**config.mk**
```make
export PLATFORM = ihp-sg13g2
export DESIGN_NAME = uart_rx_packet_parser_flat
export DESIGN_NICKNAME = d
export VERILOG_FILES = /design/src/rtl/uart_rx_packet_parser_if.sv /design/src/rtl/uart_rx_packet_parser.sv /design/src/flat_wrapper.sv
export SDC_FILE = /design/constraint.sdc
export NUM_CORES = 1
export LEC_CHECK = 0
export ABC_AREA = 1
export ABC_CLOCK_PERIOD_IN_PS = 1300
export BUFFER_PORTS_ARGS = -buffer_cell sg13g2_buf_2
export CORE_MARGIN = 22
export CORE_UTILIZATION = 58
export CTS_BUF_LIST = sg13g2_buf_4
export DETAILED_ROUTE_END_ITERATION = 12
export MAX_ROUTING_LAYER = Metal4
export PLACE_DENSITY = 0.83
export SYNTH_ARGS = -nofsm -noshare
export SYNTH_HDL_FRONTEND = slang
export SYNTH_SLANG_ARGS = --single-unit
```
**constraint.sdc**
```tcl
create_clock -name clk -period 1.3 [get_ports clk]
set_input_delay 0.065 -clock clk [delete_from_list [all_inputs] [get_ports clk]]
set_output_delay 0.065 -clock clk [all_outputs]
set_load 0.1 [all_outputs]
```
**src/rtl/uart_rx_packet_parser_if.sv**
```systemverilog
// uart_rx_packet_parser_if: RX FIFO pop side, payload stream and packet status of the parser
interface uart_rx_packet_parser_if;
    logic       fifo_empty;
    logic [7:0] fifo_rd_data;
    logic       fifo_rd_en;
    logic       out_valid;
    logic [7:0] out_data;
    logic       out_last;
    logic       out_ready;
    logic       pkt_done;
    logic       pkt_err;
    logic [1:0] err_code;
    logic [7:0] pkt_len;
    modport master (
        output fifo_empty, fifo_rd_data, out_ready,
        input  fifo_rd_en, out_valid, out_data, out_last, pkt_done, pkt_err, err_code, pkt_len
    );
    modport slave (
        input  fifo_empty, fifo_rd_data, out_ready,
        output fifo_rd_en, out_valid, out_data, out_last, pkt_done, pkt_err, err_code, pkt_len
    );
endinterface

```
**src/rtl/uart_rx_packet_parser.sv**
```systemverilog
// uart_rx_packet_parser: pops RX FIFO bytes, parses SYNC/LEN/payload/CHK frames, streams payload
// Optional inter-byte timeout enabled by defining UART_PKT_TIMEOUT_EN.
module uart_rx_packet_parser #(
    parameter logic [7:0] SYNC_BYTE = 8'hA5,
    parameter int         MAX_LEN   = 16
`ifdef UART_PKT_TIMEOUT_EN
    ,
    parameter int         TIMEOUT_CYCLES = 10000
`endif
) (
    input  logic                    clk,
    input  logic                    rst,
    uart_rx_packet_parser_if.slave  bus
);
    typedef enum logic [1:0] {IDLE, LEN, PAYLOAD, CHK} state_t;
    state_t     state_q, state_d;
    logic       rd_pending_q, rd_en;
    logic [7:0] cnt_q, cnt_d, len_q, len_d, chk_q, chk_d;
    logic       out_valid_q, out_valid_d, out_last_q, out_last_d;
    logic [7:0] out_data_q, out_data_d, pkt_len_q, pkt_len_d;
    logic       pkt_done_q, pkt_done_d, pkt_err_q, pkt_err_d;
    logic [1:0] err_code_q, err_code_d;
    logic [7:0] b;
`ifdef UART_PKT_TIMEOUT_EN
    logic [31:0] idle_q, idle_d;
    logic        stalled;
`endif
    assign b     = bus.fifo_rd_data;
    assign rd_en = !bus.fifo_empty && !rd_pending_q && (!out_valid_q || bus.out_ready);
    assign bus.fifo_rd_en = rd_en;
    assign bus.out_valid  = out_valid_q;
    assign bus.out_data   = out_data_q;
    assign bus.out_last   = out_last_q;
    assign bus.pkt_done   = pkt_done_q;
    assign bus.pkt_err    = pkt_err_q;
    assign bus.err_code   = err_code_q;
    assign bus.pkt_len    = pkt_len_q;
`ifdef UART_PKT_TIMEOUT_EN
    assign stalled = (state_q != IDLE) && bus.fifo_empty && !rd_pending_q;
`endif
    // Frame FSM: advances only when a popped byte arrives; handshake frees the output slot
    always_comb begin
        state_d     = state_q;
        cnt_d       = cnt_q;
        len_d       = len_q;
        chk_d       = (state_q == IDLE) ? 8'h00 : chk_q;
        out_valid_d = out_valid_q && !bus.out_ready;
        out_data_d  = out_data_q;
        out_last_d  = out_last_q;
        pkt_done_d  = 1'b0;
        pkt_err_d   = 1'b0;
        err_code_d  = err_code_q;
        pkt_len_d   = pkt_len_q;
        if (rd_pending_q) begin
            unique case (state_q)
                IDLE: state_d = (b == SYNC_BYTE) ? LEN : IDLE;
                LEN: begin
                    if (b == 8'h00 || b > 8'(MAX_LEN)) begin
                        pkt_err_d  = 1'b1;
                        err_code_d = 2'd1;
                        state_d    = IDLE;
                    end else begin
                        cnt_d   = b;
                        len_d   = b;
                        chk_d   = b;
                        state_d = PAYLOAD;
                    end
                end
                PAYLOAD: begin
                    out_data_d  = b;
                    out_valid_d = 1'b1;
                    out_last_d  = (cnt_q == 8'd1);
                    chk_d       = chk_q ^ b;
                    cnt_d       = cnt_q - 8'd1;
                    state_d     = (cnt_q == 8'd1) ? CHK : PAYLOAD;
                end
                CHK: begin
                    pkt_len_d  = len_q;
                    pkt_done_d = (b == chk_q);
                    pkt_err_d  = (b != chk_q);
                    err_code_d = (b == chk_q) ? err_code_q : 2'd2;
                    state_d    = IDLE;
                end
                default: state_d = IDLE;
            endcase
        end
`ifdef UART_PKT_TIMEOUT_EN
        idle_d = (state_q == IDLE || rd_pending_q) ? 32'd0 : stalled ? idle_q + 32'd1 : idle_q;
        if (stalled && idle_q == 32'(TIMEOUT_CYCLES - 1)) begin
            state_d    = IDLE;
            pkt_err_d  = 1'b1;
            err_code_d = 2'd3;
            idle_d     = 32'd0;
        end
`endif
    end
    // State and output registers; reset drops any held byte and returns to IDLE
    always_ff @(posedge clk or posedge rst) begin
        if (rst) begin
            state_q      <= IDLE;
            rd_pending_q <= 1'b0;
            cnt_q        <= 8'h00;
            len_q        <= 8'h00;
            chk_q        <= 8'h00;
            out_valid_q  <= 1'b0;
            out_data_q   <= 8'h00;
            out_last_q   <= 1'b0;
            pkt_done_q   <= 1'b0;
            pkt_err_q    <= 1'b0;
            err_code_q   <= 2'd0;
            pkt_len_q    <= 8'h00;
        end else begin
            state_q      <= state_d;
            rd_pending_q <= rd_en;
            cnt_q        <= cnt_d;
            len_q        <= len_d;
            chk_q        <= chk_d;
            out_valid_q  <= out_valid_d;
            out_data_q   <= out_data_d;
            out_last_q   <= out_last_d;
            pkt_done_q   <= pkt_done_d;
            pkt_err_q    <= pkt_err_d;
            err_code_q   <= err_code_d;
            pkt_len_q    <= pkt_len_d;
        end
    end
`ifdef UART_PKT_TIMEOUT_EN
    // Inter-byte idle counter, ignores backpressure stalls
    always_ff @(posedge clk or posedge rst) begin
        if (rst) idle_q <= 32'd0;
        else     idle_q <= idle_d;
    end
`endif
endmodule

```
**src/flat_wrapper.sv**
```systemverilog
// flat-port wrapper written by rule: the top's interface ports become plain ports
module uart_rx_packet_parser_flat 
#(
    parameter logic [7:0] SYNC_BYTE = 8'hA5,
    parameter int         MAX_LEN   = 16

)
  (clk, rst, bus_fifo_empty, bus_fifo_rd_data, bus_out_ready, bus_fifo_rd_en, bus_out_valid, bus_out_data, bus_out_last, bus_pkt_done, bus_pkt_err, bus_err_code, bus_pkt_len);
  uart_rx_packet_parser_if bus_i ();
  input  logic clk;
  input  logic rst;
  input wire logic [$bits(bus_i.fifo_empty)-1:0] bus_fifo_empty;
  input wire logic [$bits(bus_i.fifo_rd_data)-1:0] bus_fifo_rd_data;
  input wire logic [$bits(bus_i.out_ready)-1:0] bus_out_ready;
  output wire logic [$bits(bus_i.fifo_rd_en)-1:0] bus_fifo_rd_en;
  output wire logic [$bits(bus_i.out_valid)-1:0] bus_out_valid;
  output wire logic [$bits(bus_i.out_data)-1:0] bus_out_data;
  output wire logic [$bits(bus_i.out_last)-1:0] bus_out_last;
  output wire logic [$bits(bus_i.pkt_done)-1:0] bus_pkt_done;
  output wire logic [$bits(bus_i.pkt_err)-1:0] bus_pkt_err;
  output wire logic [$bits(bus_i.err_code)-1:0] bus_err_code;
  output wire logic [$bits(bus_i.pkt_len)-1:0] bus_pkt_len;
  assign bus_i.fifo_empty = bus_fifo_empty;
  assign bus_i.fifo_rd_data = bus_fifo_rd_data;
  assign bus_i.out_ready = bus_out_ready;
  assign bus_fifo_rd_en = bus_i.fifo_rd_en;
  assign bus_out_valid = bus_i.out_valid;
  assign bus_out_data = bus_i.out_data;
  assign bus_out_last = bus_i.out_last;
  assign bus_pkt_done = bus_i.pkt_done;
  assign bus_pkt_err = bus_i.pkt_err;
  assign bus_err_code = bus_i.err_code;
  assign bus_pkt_len = bus_i.pkt_len;
  uart_rx_packet_parser #(.SYNC_BYTE(SYNC_BYTE), .MAX_LEN(MAX_LEN)) u_core (.clk(clk), .rst(rst), .bus(bus_i));
endmodule
```
=== After elaboration in Yosys (flattened, before gate mapping) ===
Cells that the tools add are included.

* Eq/ne operators: 10
* Bitwise logic cells: 2
* Add/sub/neg operators: 1
* $lt $le $gt $ge: 1
* Reduce and logical (&&, ||, !) cells: 18
* Mux-type cells: 20

{| class="wikitable"
|+ Operators by type and width
! kind !! count
|-
| $mux W8 || 4
|-
| $pmux W8 S2 || 2
|-
| $eq A8 B1 Y1 const B || 1
|-
| $eq A8 B8 Y1 || 1
|-
| $eq A8 B8 Y1 const B || 1
|-
| $gt A8 B5 Y1 const B || 1
|-
| $logic_not A8 Y1 || 1
|-
| $mux W1 || 8
|-
| $ne A8 B8 Y1 || 1
|-
| $pmux W2 S4 || 1
|-
| $sub A8 B1 Y8 const B || 1
|-
| $xor A8 B8 Y8 || 1
|-
| $mux W2 || 3
|-
| $reduce_and A3 Y1 || 2
|-
| $eq A2 B2 Y1 const B || 2
|-
| $logic_not A1 Y1 || 4
|-
| $ne A2 B2 Y1 const B || 2
|-
| $pmux W2 S2 || 1
|-
| $reduce_and A2 Y1 || 2
|-
| $reduce_and A4 Y1 || 1
|-
| $reduce_bool A2 Y1 || 2
|-
| $logic_and A1 B1 Y1 || 3
|-
| $eq A2 B1 Y1 const B || 1
|-
| $logic_not A2 Y1 || 1
|-
| 4 further kinds || 5
|}

* Bits of input ports: 12
* Flip-flop bits (word level): 49
* Word-level logic and storage cells: 64

=== Depth between registers and ports, before layout ===
Gate-level depths: netlist of the first run.

* Depth in word-level cells: 5
* Mapped depth: 9

=== Worst setup path after synthesis of the first run ===
OpenSTA, ideal clock, no wires.

* Kind: register to register
* From: register u_core.out_valid_q (netlist: u_core.bus.out_valid)
* To: register u_core.rd_pending_q
* Stages on the path, launching flop included: 3
* Arrival time: 1470 ps
* Library setup time: 398 ps
* Slack: -568 ps
* Clock period less this slack: 1868 ps
* Cell sequence: dfrbpq_1 > nor2b_1 > nor3_1

* Cells in the longest elaborated chain, start to end: 3

{| class="wikitable"
|+ Ends and longest elaborated chain
! item !! RTL line !! source
|-
| start, declared || uart_rx_packet_parser.sv:19 || <nowiki>logic out_valid_q, out_valid_d, out_last_q, out_last_d;</nowiki>
|-
| start signal, assigned || uart_rx_packet_parser.sv:118 || <nowiki>out_valid_q <= out_valid_d;</nowiki>
|-
| $logic_not A1 Y1 || uart_rx_packet_parser.sv:29 || <nowiki>assign rd_en = !bus.fifo_empty && !rd_pending_q && (!out_valid_q || bus.out_ready);</nowiki>
|-
| $logic_or A1 B1 Y1 || uart_rx_packet_parser.sv:29 ||
|-
| $logic_and A1 B1 Y1 || uart_rx_packet_parser.sv:29 ||
|-
| net bus_fifo_rd_en || flat_wrapper.sv:15 || <nowiki>output wire logic [$bits(bus_i.fifo_rd_en)-1:0] bus_fifo_rd_en;</nowiki>
|-
| end signal, assigned || uart_rx_packet_parser.sv:114 || <nowiki>rd_pending_q <= rd_en;</nowiki>
|-
| end, declared || uart_rx_packet_parser.sv:17 || <nowiki>logic rd_pending_q, rd_en;</nowiki>
|}

The timed path passes the listed nets, and every way through them passes these cells.
A chain may end at the register's enable or synchronous reset.

=== Final worst setup path of the first run ===
* From: register u_core.state_q[1]
* To: register u_core.out_data_q[0] (netlist: u_core.bus.out_data[0])

* Cells in the longest elaborated chain, start to end: 2

{| class="wikitable"
|+ Ends and longest elaborated chain
! item !! RTL line !! source
|-
| start, declared || uart_rx_packet_parser.sv:16 || <nowiki>state_t state_q, state_d;</nowiki>
|-
| start signal, assigned || uart_rx_packet_parser.sv:113 || <nowiki>state_q <= state_d;</nowiki>
|-
| $eq A2 B2 Y1 || uart_rx_packet_parser.sv:55 || <nowiki>unique case (state_q)</nowiki>
|-
| $reduce_and A2 Y1 (no source line) || n/a ||
|-
| end signal, assigned || uart_rx_packet_parser.sv:119 || <nowiki>out_data_q <= out_data_d;</nowiki>
|-
| end, declared || uart_rx_packet_parser.sv:20 || <nowiki>logic [7:0] out_data_q, out_data_d, pkt_len_q, pkt_len_d;</nowiki>
|}

Every way passes these cells.

==> flow_summary.ini, run 1 <==
[run_status]
status = complete, no violations

[global_routing]
grt_util_metal4 = 0
use_metal2 = 0.159
antenna_found_initial = 0
grt_start_max_net_pins = 9
metal3_usage = 0.102
grt_pass1_wl_um = 11300
grt_use_total = 0.0885
grt_overflow = 0
grt_pass1_vias = 1887
top_usage_layer = Metal2

[setup_path]
cp.required_ns = 1.41
cp-end-kind = flop
cp_max_fo = 7
r2r_cells = 8
cp.arrival_ns = 1.27
critPathLaunchType = flop
reg2reg_slack_ns = 0.14
worst-setup-path-type = reg -> reg

[synth]
synth-simple-area-share = 0.219
ys.warnings.count = 1
syn_area_per_cell_sq_um = 16.0
synth_nets = 273
synth_comb_area_leader = simple AND/OR/NAND/NOR gates
synth_compound_area_frac = 0.0987
synth.area.top_cells = dfrbpq_1 58%, nand2_1 8.4%, nor2_1 5.4%
yosysUniqueCellTypes = 24
ys_seq_area_frac = 0.575
yosys.area.top_type_share = 0.575
synth_top_cell_by_area = dfrbpq_1
synth_xor_xnor_area_share = 0.0313
synthCells = 261
synthesis.area_sq_mm = 0.00417
synth_seq_cells = 49
synth_mux_area_frac = 0.00870

[worst_hold_path]
min_path_cells = 3
hold_path.class = in -> reg

[sta]
hold_violations = 0
fmax_mhz = 862
period_minus_slack_ns = 1.16
slew_violations = 0
final.setup.tns_ns = 0
rsz0062_at_grt = false
setup_viol = 0
drv_fanout = 0
tightest_slew_ns = 0.319
relSlewSlack = 0.873
skew_ns = 0.00478
fin_crit_sh = 0.892
holdWs_ns = 0.0328

[cells_and_area]
area_growth_pct = 14.7
utilization = 0.681
num-fill-cells = 366
drive_gt1_frac = 0.176
final_cell_mix = 48 x nand2_1, 48 x dfrbpq_1, 41 x inv_1
fin_cells = 329
final_nets = 336
design_area_sq_mm = 0.00479
diodes = 0

[die]
die_x_um = 129
die_h_um = 129
n_tap_cell = 0
io_pins = 35
core_sq_mm = 0.00703
die_area_sq_mm = 0.0166
start_util = 0.594
rows = 22

[drt]
initialDrtViolationCount = 116
drc = 0
via_count = 1863
ant_nets = 0
wl_um = 7240
first_pass_iters = 4
routedWlPerCell_um = 22.0
via_per_inst = 5.66

[cts]
htreeDepth = 3
clockBufferDepth = 2
cts-buffers-inserted = 9
clk_pin_slew_worst_paths_ns = 0.05
clkSinkCount = 49
cts_tree = built
root_buffer = buf_4
clk_latency_ns = 0.23

[power]
seq_power_share = 0.573
leakage_uw = 0.162
p_switching_uw = 1480
p_sw_frac = 0.328
p_clk_frac = 0.131
power_density_mw_per_mm2 = 947
internal-power_uw = 3050
vdd_drop_max_uv = 14900
power_frac_comb = 0.296

[placement]
post_dp_cell_area_sq_mm = 0.00460
hpwl_um = 5790
portBuffers = 34
numPlacedInstances = 312
gp_congestion = 0.608

[run]
cap_violations = 0
==> layer usage <==
layer   up-vias  wire, um
Metal3       22      3340
Metal2      837      3780
Metal4        0       128
Metal5        -         0
Metal1     1004         -
==> power groups by stage <==
stage | registers (uW) | clock network (uW) | logic, uW
3_5_place_dp | 2620 | 0 | 1340
2_1_floorplan | 3180 | 0 | 469
6_report | 2600 | 592 | 1340
4_1_cts | 2600 | 609 | 1350
3_3_place_gp | 2620 | 0 | 1330
5_1_grt | 2630 | 658 | 1440
==> sequential cells by signal, indices dropped and copies added, names as in the netlist, 2 cells and up <==
signal and cells:
u_core.state_q 2, u_core.cnt_q 8, u_core.bus.err_code 2, u_core.bus.pkt_len 8, u_core.chk_q 8, u_core.len_q 8, u_core.bus.out_data 8
==> repair_timing <==
action,4_1_cts,5_1_grt
setup buffers,0,0
setup endpoints to repair,0,2
gates resized for setup,0,1
hold endpoints to repair,1,0
hold buffers,1,0
==> layout make-up <==
cell class,instances,area (sq um),share of cell area
Sequential cell,49,2400,0.502
Multi-Input combinational cell,170,1500,0.313
Timing Repair Buffer,57,506,0.106
Inverter,37,210,0.0440
Clock buffer,9,131,0.0273
Clock inverter,7,38.1,0.00796
==> path summary, 6_finish.rpt <==
check	startpoint	endpoint
max	u_core.state_q[1]	u_core.bus.out_data[0]
max reg2reg	u_core.state_q[1]	u_core.bus.out_data[0]
min reg2reg	u_core.len_q[5]	u_core.len_q[5]
min in group asynchronous	rst	u_core.chk_q[7]
max in group asynchronous	rst	u_core.bus.pkt_len[4]
min	bus_out_ready	u_core.bus.out_valid
==> kinds of logic (layout without fill, tap and decap cells) <==
logic type	count (synthesis)	after routing
flops	49	49
simple gates	114	114
buf+inv	42	110
xor+xnor	9	9
compound gates	45	45
mux	2	2
==> cells in the mapped netlist (all sizes together) <==
cell type / count
nand3: 14
and2: 1
xnor2: 4
nor2b: 1
a21oi: 21
nor4: 1
buf: 5
dfrbpq: 49
nor3: 6
nand2: 50
inv: 37
xor2: 5
nand2b: 5
a21o: 1
mux2: 2
nor2: 34
o21ai: 23
nand4: 2
==> metrics by stage <==
stage	total power [uW]	setup slack [ns]
3_3_place_gp	3950	0.134
6_report	4530	0.140
3_5_place_dp	3970	0.129
4_1_cts	4560	0.0960
2_1_floorplan	3650	0.0719
5_1_grt	4720	0.0121
==> worst max-delay path, stage by stage (launching register included) <==
cell and delay, ns:
dfrbpq_1 0.24, inv_2 0.07, nor2_2 0.13, inv_4 0.07
nor2_2 0.07, buf_1 0.16, buf_1 0.16, nor2_1 0.05
a21oi_1 0.08
(Power assumes the default switching activity.)
==> run 2: changes to the inputs <==
Settings changed: ABC_CLOCK_PERIOD_IN_PS 1300 to 1500, CORE_UTILIZATION 58 to 62, PLACE_DENSITY 0.83 to 0.88, SKIP_CTS_REPAIR_TIMING set to 1.
Clock period 1.3 ns to 1.5 ns, I/O delays scaled along.
==> flow_summary.ini, run 2 (same netlist as run 1, synthesis figures left out) <==
[power]
p_switching_uw = 1310
seq_power_share = 0.571
leakage_uw = 0.133
power_density_mw_per_mm2 = 833
p_sw_frac = 0.332
power_frac_comb = 0.297
vdd_drop_max_uv = 11500
p_clk_frac = 0.132
internal-power_uw = 2630

[setup_path]
timing.rr.end = u_core.len_q[2]
crit_family = simple AND/OR/NAND/NOR gates
crit_top_cell = nand2_1
slowest_stage = dfrbpq_1
rr_startpoint = u_core.rd_pending_q
crit_chain = nand2_1 -> nor2_1 -> nand2_2 -> inv_1 -> buf_1 -> nand2_1 -> o21ai_1
r2r_cells = 7
path_buf_inv = 2
cp.required_ns = 1.60
cp_max_fo = 8
max_stage_delay_ns = 0.24
reg2reg_slack_ns = 0.24
worst-setup-path-type = reg -> reg
critPathLaunchType = flop
cp-end-kind = flop
cp.arrival_ns = 1.37

[worst_hold_path]
min_from = bus_fifo_rd_data[6]
holdPathEnd = u_core.bus.out_data[6]
min_path_cells = 3
hold_path.class = in -> reg

[die]
rows = 21
die_h_um = 126
io_pins = 35
die_x_um = 126
die_area_sq_mm = 0.0159
n_tap_cell = 0
start_util = 0.644
core_sq_mm = 0.00648

[cells_and_area]
fin_cells = 324
area_growth_pct = 13.4
final_nets = 331
final_common_cell = dfrbpq_1
drive_gt1_frac = 0.167
final_cell_mix = 49 x dfrbpq_1, 48 x nand2_1, 41 x inv_1
design_area_sq_mm = 0.00473
diodes = 0
num-fill-cells = 305

[sta]
hold_violations = 0
relSlewSlack = 0.901
slew_violations = 0
rsz0062_at_grt = false
skew_ns = 0.00976
period_minus_slack_ns = 1.26
fmax_mhz = 791
tightest_slew_ns = 0.248
setup_viol = 0
fin_crit_sh = 0.843
drv_fanout = 0
final.setup.tns_ns = 0
setup_slack_ns = 0.235

[cts]
clk_latency_ns = 0.23
clk_pin_slew_worst_paths_ns = 0.05
cts-buffers-inserted = 9
htreeDepth = 3
cts_tree = built
clockBufferDepth = 2
clkSinkCount = 49
root_buffer = buf_4

[placement]
portBuffers = 34
post_dp_cell_area_sq_mm = 0.00454
hpwl_um = 5820
pre_cts_slack_ns = 0.212
gp_congestion = 0.611
numPlacedInstances = 307

[drt]
via_per_inst = 5.87
drc = 0
ant_nets = 0
via_count = 1901
wl_metal3_um = 3300
routedWlPerCell_um = 22.8
wl_metal2_um = 3760
first_pass_iters = 4
top_layer = Metal4
metal4WireLength_um = 333
initialDrtViolationCount = 124
wl_um = 7400

[global_routing]
grt_pass1_vias = 1873
grt_use_total = 0.0919
grt_start_max_net_pins = 9
grt_pass1_wl_um = 11700
antenna_found_initial = 0
grt_overflow = 0

[run]
cap_violations = 0

[run_status]
status = complete, no violations
-- run 2: changes by cell type in the layout (fill, tap and decap cells not counted) --
| cell | delta |
|---|---|
| dfrbpq_1 | +1 |
| dfrbpq_2 | -1 |
| buf_8 | -1 |
| buf_1 | -2 |
| buf_2 | -2 |
-- run 2: how the worst max path moves through the flow --
stage	startpoint	end	slack [ns]	cells past startpoint
6_report	u_core.rd_pending_q	u_core.len_q[2]	0.24	7
5_1_grt	u_core.rd_pending_q	u_core.len_q[2]	0.13	7
4_1_cts	u_core.rd_pending_q	u_core.len_q[2]	0.23	7
3_5_place_dp	bus_fifo_rd_data[4]	u_core.len_q[2]	0.21	10
3_3_place_gp	bus_fifo_rd_data[0]	u_core.len_q[2]	0.26	9
2_1_floorplan	u_core.bus.out_valid	u_core.rd_pending_q	0.17	2
-- run 2: worst min-delay path, stage by stage --
cell and delay [ns]:
buf_2 0.07, inv_1 0.05, a21oi_1 0.06
-- run 2: cell type report --
type	count	area (sq um)	area share
timing repair buffer	52	450	0.0952
clock buffer	9	131	0.0276
clock inverter	7	38.1	0.00806
sequential	49	2400	0.508
multi-input combinational	170	1500	0.317
inverter	37	210	0.0445
-- run 2: power by group through the flow --
stage / clock network, uW / logic [uW] / registers [uW]
floorplan: 0 / 407 / 2750
global placement: 0 / 1130 / 2260
detailed placement: 0 / 1160 / 2270
CTS: 530 / 1170 / 2250
global route: 571 / 1250 / 2270
finish: 521 / 1170 / 2250
-- run 2: metrics by stage --
stage                     total power [uW]  utilization  hold slack (ns)
after global routing                  4090        0.730           0.0470
after detailed placement              3430        0.701            0.206
after CTS                             3950        0.727          -0.0355
after global placement                3400        0.701            0.205
final                                 3940        0.730           0.0507
after floorplan                       3160            -            0.186
-- run 2: layer usage --
| layer | up-vias | GRT usage |
|---|---|---|
| Metal4 | 0 | 0.00149 |
| Metal5 | - | - |
| Metal1 | 987 | - |
| Metal2 | 862 | 0.174 |
| Metal3 | 52 | 0.0980 |
==> run 3: changes to the inputs <==
Settings changed: ABC_CLOCK_PERIOD_IN_PS 1500 to 1100, CORE_UTILIZATION 62 to 52, PLACE_DENSITY 0.88 to 0.79.
Clock period 1.5 ns to 1.1 ns, I/O delays scaled along.
==> flow_summary.ini, run 3 (same netlist as run 1, synthesis figures left out) <==
[run_status]
status = complete, no violations

[global_routing]
grt_pass1_wl_um = 12100
grt_use_total = 0.0855
grt_start_max_net_pins = 9
antenna_found_initial = 0
grt_overflow = 0
grt_pass1_vias = 2010

[drt]
wl_metal3_um = 3520
initialDrtViolationCount = 125
top_layer = Metal4
via_count = 1959
via_per_inst = 5.73
wl_um = 7460
drc = 0
ant_nets = 0
metal4WireLength_um = 180
first_pass_iters = 4
wl_metal2_um = 3770
routedWlPerCell_um = 21.8

[die]
rows = 23
core_sq_mm = 0.00776
start_util = 0.537
n_tap_cell = 0
io_pins = 35
die_x_um = 134
die_h_um = 134
die_area_sq_mm = 0.0178

[setup_path]
timing.rr.end = u_core.chk_q[5]
r2r_cells = 7
cp.arrival_ns = 1.11
path_buf_inv = 1
worst-setup-path-type = reg -> reg
critPathLaunchType = flop
cp_max_fo = 5
crit_chain = nand2_1 -> nor2_2 -> nand2_1 -> nand2_1 -> nand2_1 -> buf_1 -> o21ai_1
crit_family = simple AND/OR/NAND/NOR gates
cp.required_ns = 1.20
slowest_stage = dfrbpq_1
crit_top_cell = nand2_1
max_stage_delay_ns = 0.24
cp-end-kind = flop
reg2reg_slack_ns = 0.08
rr_startpoint = u_core.state_q[0]

[worst_hold_path]
min_path_cells = 3
min_from = bus_out_ready
hold_path.class = in -> reg
holdPathEnd = u_core.bus.out_valid

[cts]
cts-buffers-inserted = 9
cts_tree = built
clkSinkCount = 49
clockBufferDepth = 2
clk_latency_ns = 0.24
root_buffer = buf_4
clk_pin_slew_worst_paths_ns = 0.05
htreeDepth = 3

[power]
power_density_mw_per_mm2 = 1110
vdd_drop_max_uv = 17600
leakage_uw = 0.203
total_power_uw = 5450

[cells_and_area]
final_common_cell = nand2_1
diodes = 0
final_cell_mix = 48 x nand2_1, 46 x dfrbpq_1, 42 x buf_2
drive_gt1_frac = 0.205
multi_input_area_sq_mm = 0.00151
design_area_sq_mm = 0.00492
final_nets = 349
num-fill-cells = 398
area_growth_pct = 18.1
regArea_sq_mm = 0.00241

[run]
cap_violations = 0

[sta]
fmax_mhz = 985
hold_violations = 0
rsz0062_at_grt = true
fin_crit_sh = 0.923
slew_violations = 0
skew_ns = 0.00890
drv_fanout = 0
tightest_slew_ns = 0.279
relSlewSlack = 0.889
setup_viol = 0
period_minus_slack_ns = 1.02

[placement]
gp_congestion = 0.614
post_dp_cell_area_sq_mm = 0.00471
portBuffers = 34
hpwl_um = 5990
[run 3: cell types whose count changed in the layout (fill, tap and decap cells not counted), moves of 2 or more]
cell	delta
dfrbpq_1	-3
dfrbpq_2	+3
buf_2	+7
inv_2	+2
inv_1	-2
buf_1	+9
buf_8	+2
[run 3: layer usage]
metal	vias to the layer above	GRT usage
Metal1	1035	-
Metal3	45	0.102
Metal4	0	0.00107
Metal5	-	-
Metal2	879	0.148
[run 3: worst max-delay path by stage]
stage | depth (start not counted) | start | endpoint
floorplan | 2 | u_core.bus.out_valid | u_core.rd_pending_q
global placement | 9 | bus_fifo_rd_data[0] | u_core.len_q[1]
detailed placement | 9 | bus_fifo_rd_data[0] | u_core.len_q[1]
CTS | 7 | u_core.rd_pending_q | u_core.len_q[1]
global route | 7 | u_core.cnt_q[1] | u_core.cnt_q[7]
finish | 7 | u_core.state_q[0] | u_core.chk_q[5]
[run 3: cell type report]
class	instances	share of cell area
flip-flops and latches	49	0.489
multi-input cells	170	0.307
repair buffers	70	0.127
inverters	37	0.0435
clock buffers	9	0.0265
clock inverters	7	0.00774
[run 3: stage by stage]
step                      hold slack, ns  std cells  utilization  setup TNS (ns)  setup slack, ns
final                             0.0176        342        0.634               0           0.0849
after global placement             0.187        324        0.607               0           0.0319
after CTS                        -0.0748        340        0.629               0           0.0224
after detailed placement           0.181        324        0.607               0          0.00884
after floorplan                    0.166        261            -          -0.128           -0.128
after global routing             0.00800        342        0.634         -0.0156         -0.00988
[run 3: where the power goes]
part / switching [uW] / internal [uW]
sequential: 180 / 2900
clock: 408 / 321
combinational: 1220 / 416
[run 3: tightest hold or removal path, delay by kind of cell]
| family | cells | cell delay (ns) |
|---|---|---|
| and+or+nand+nor | 2 | 0.12 |
| buffers and inverters | 1 | 0.05 |
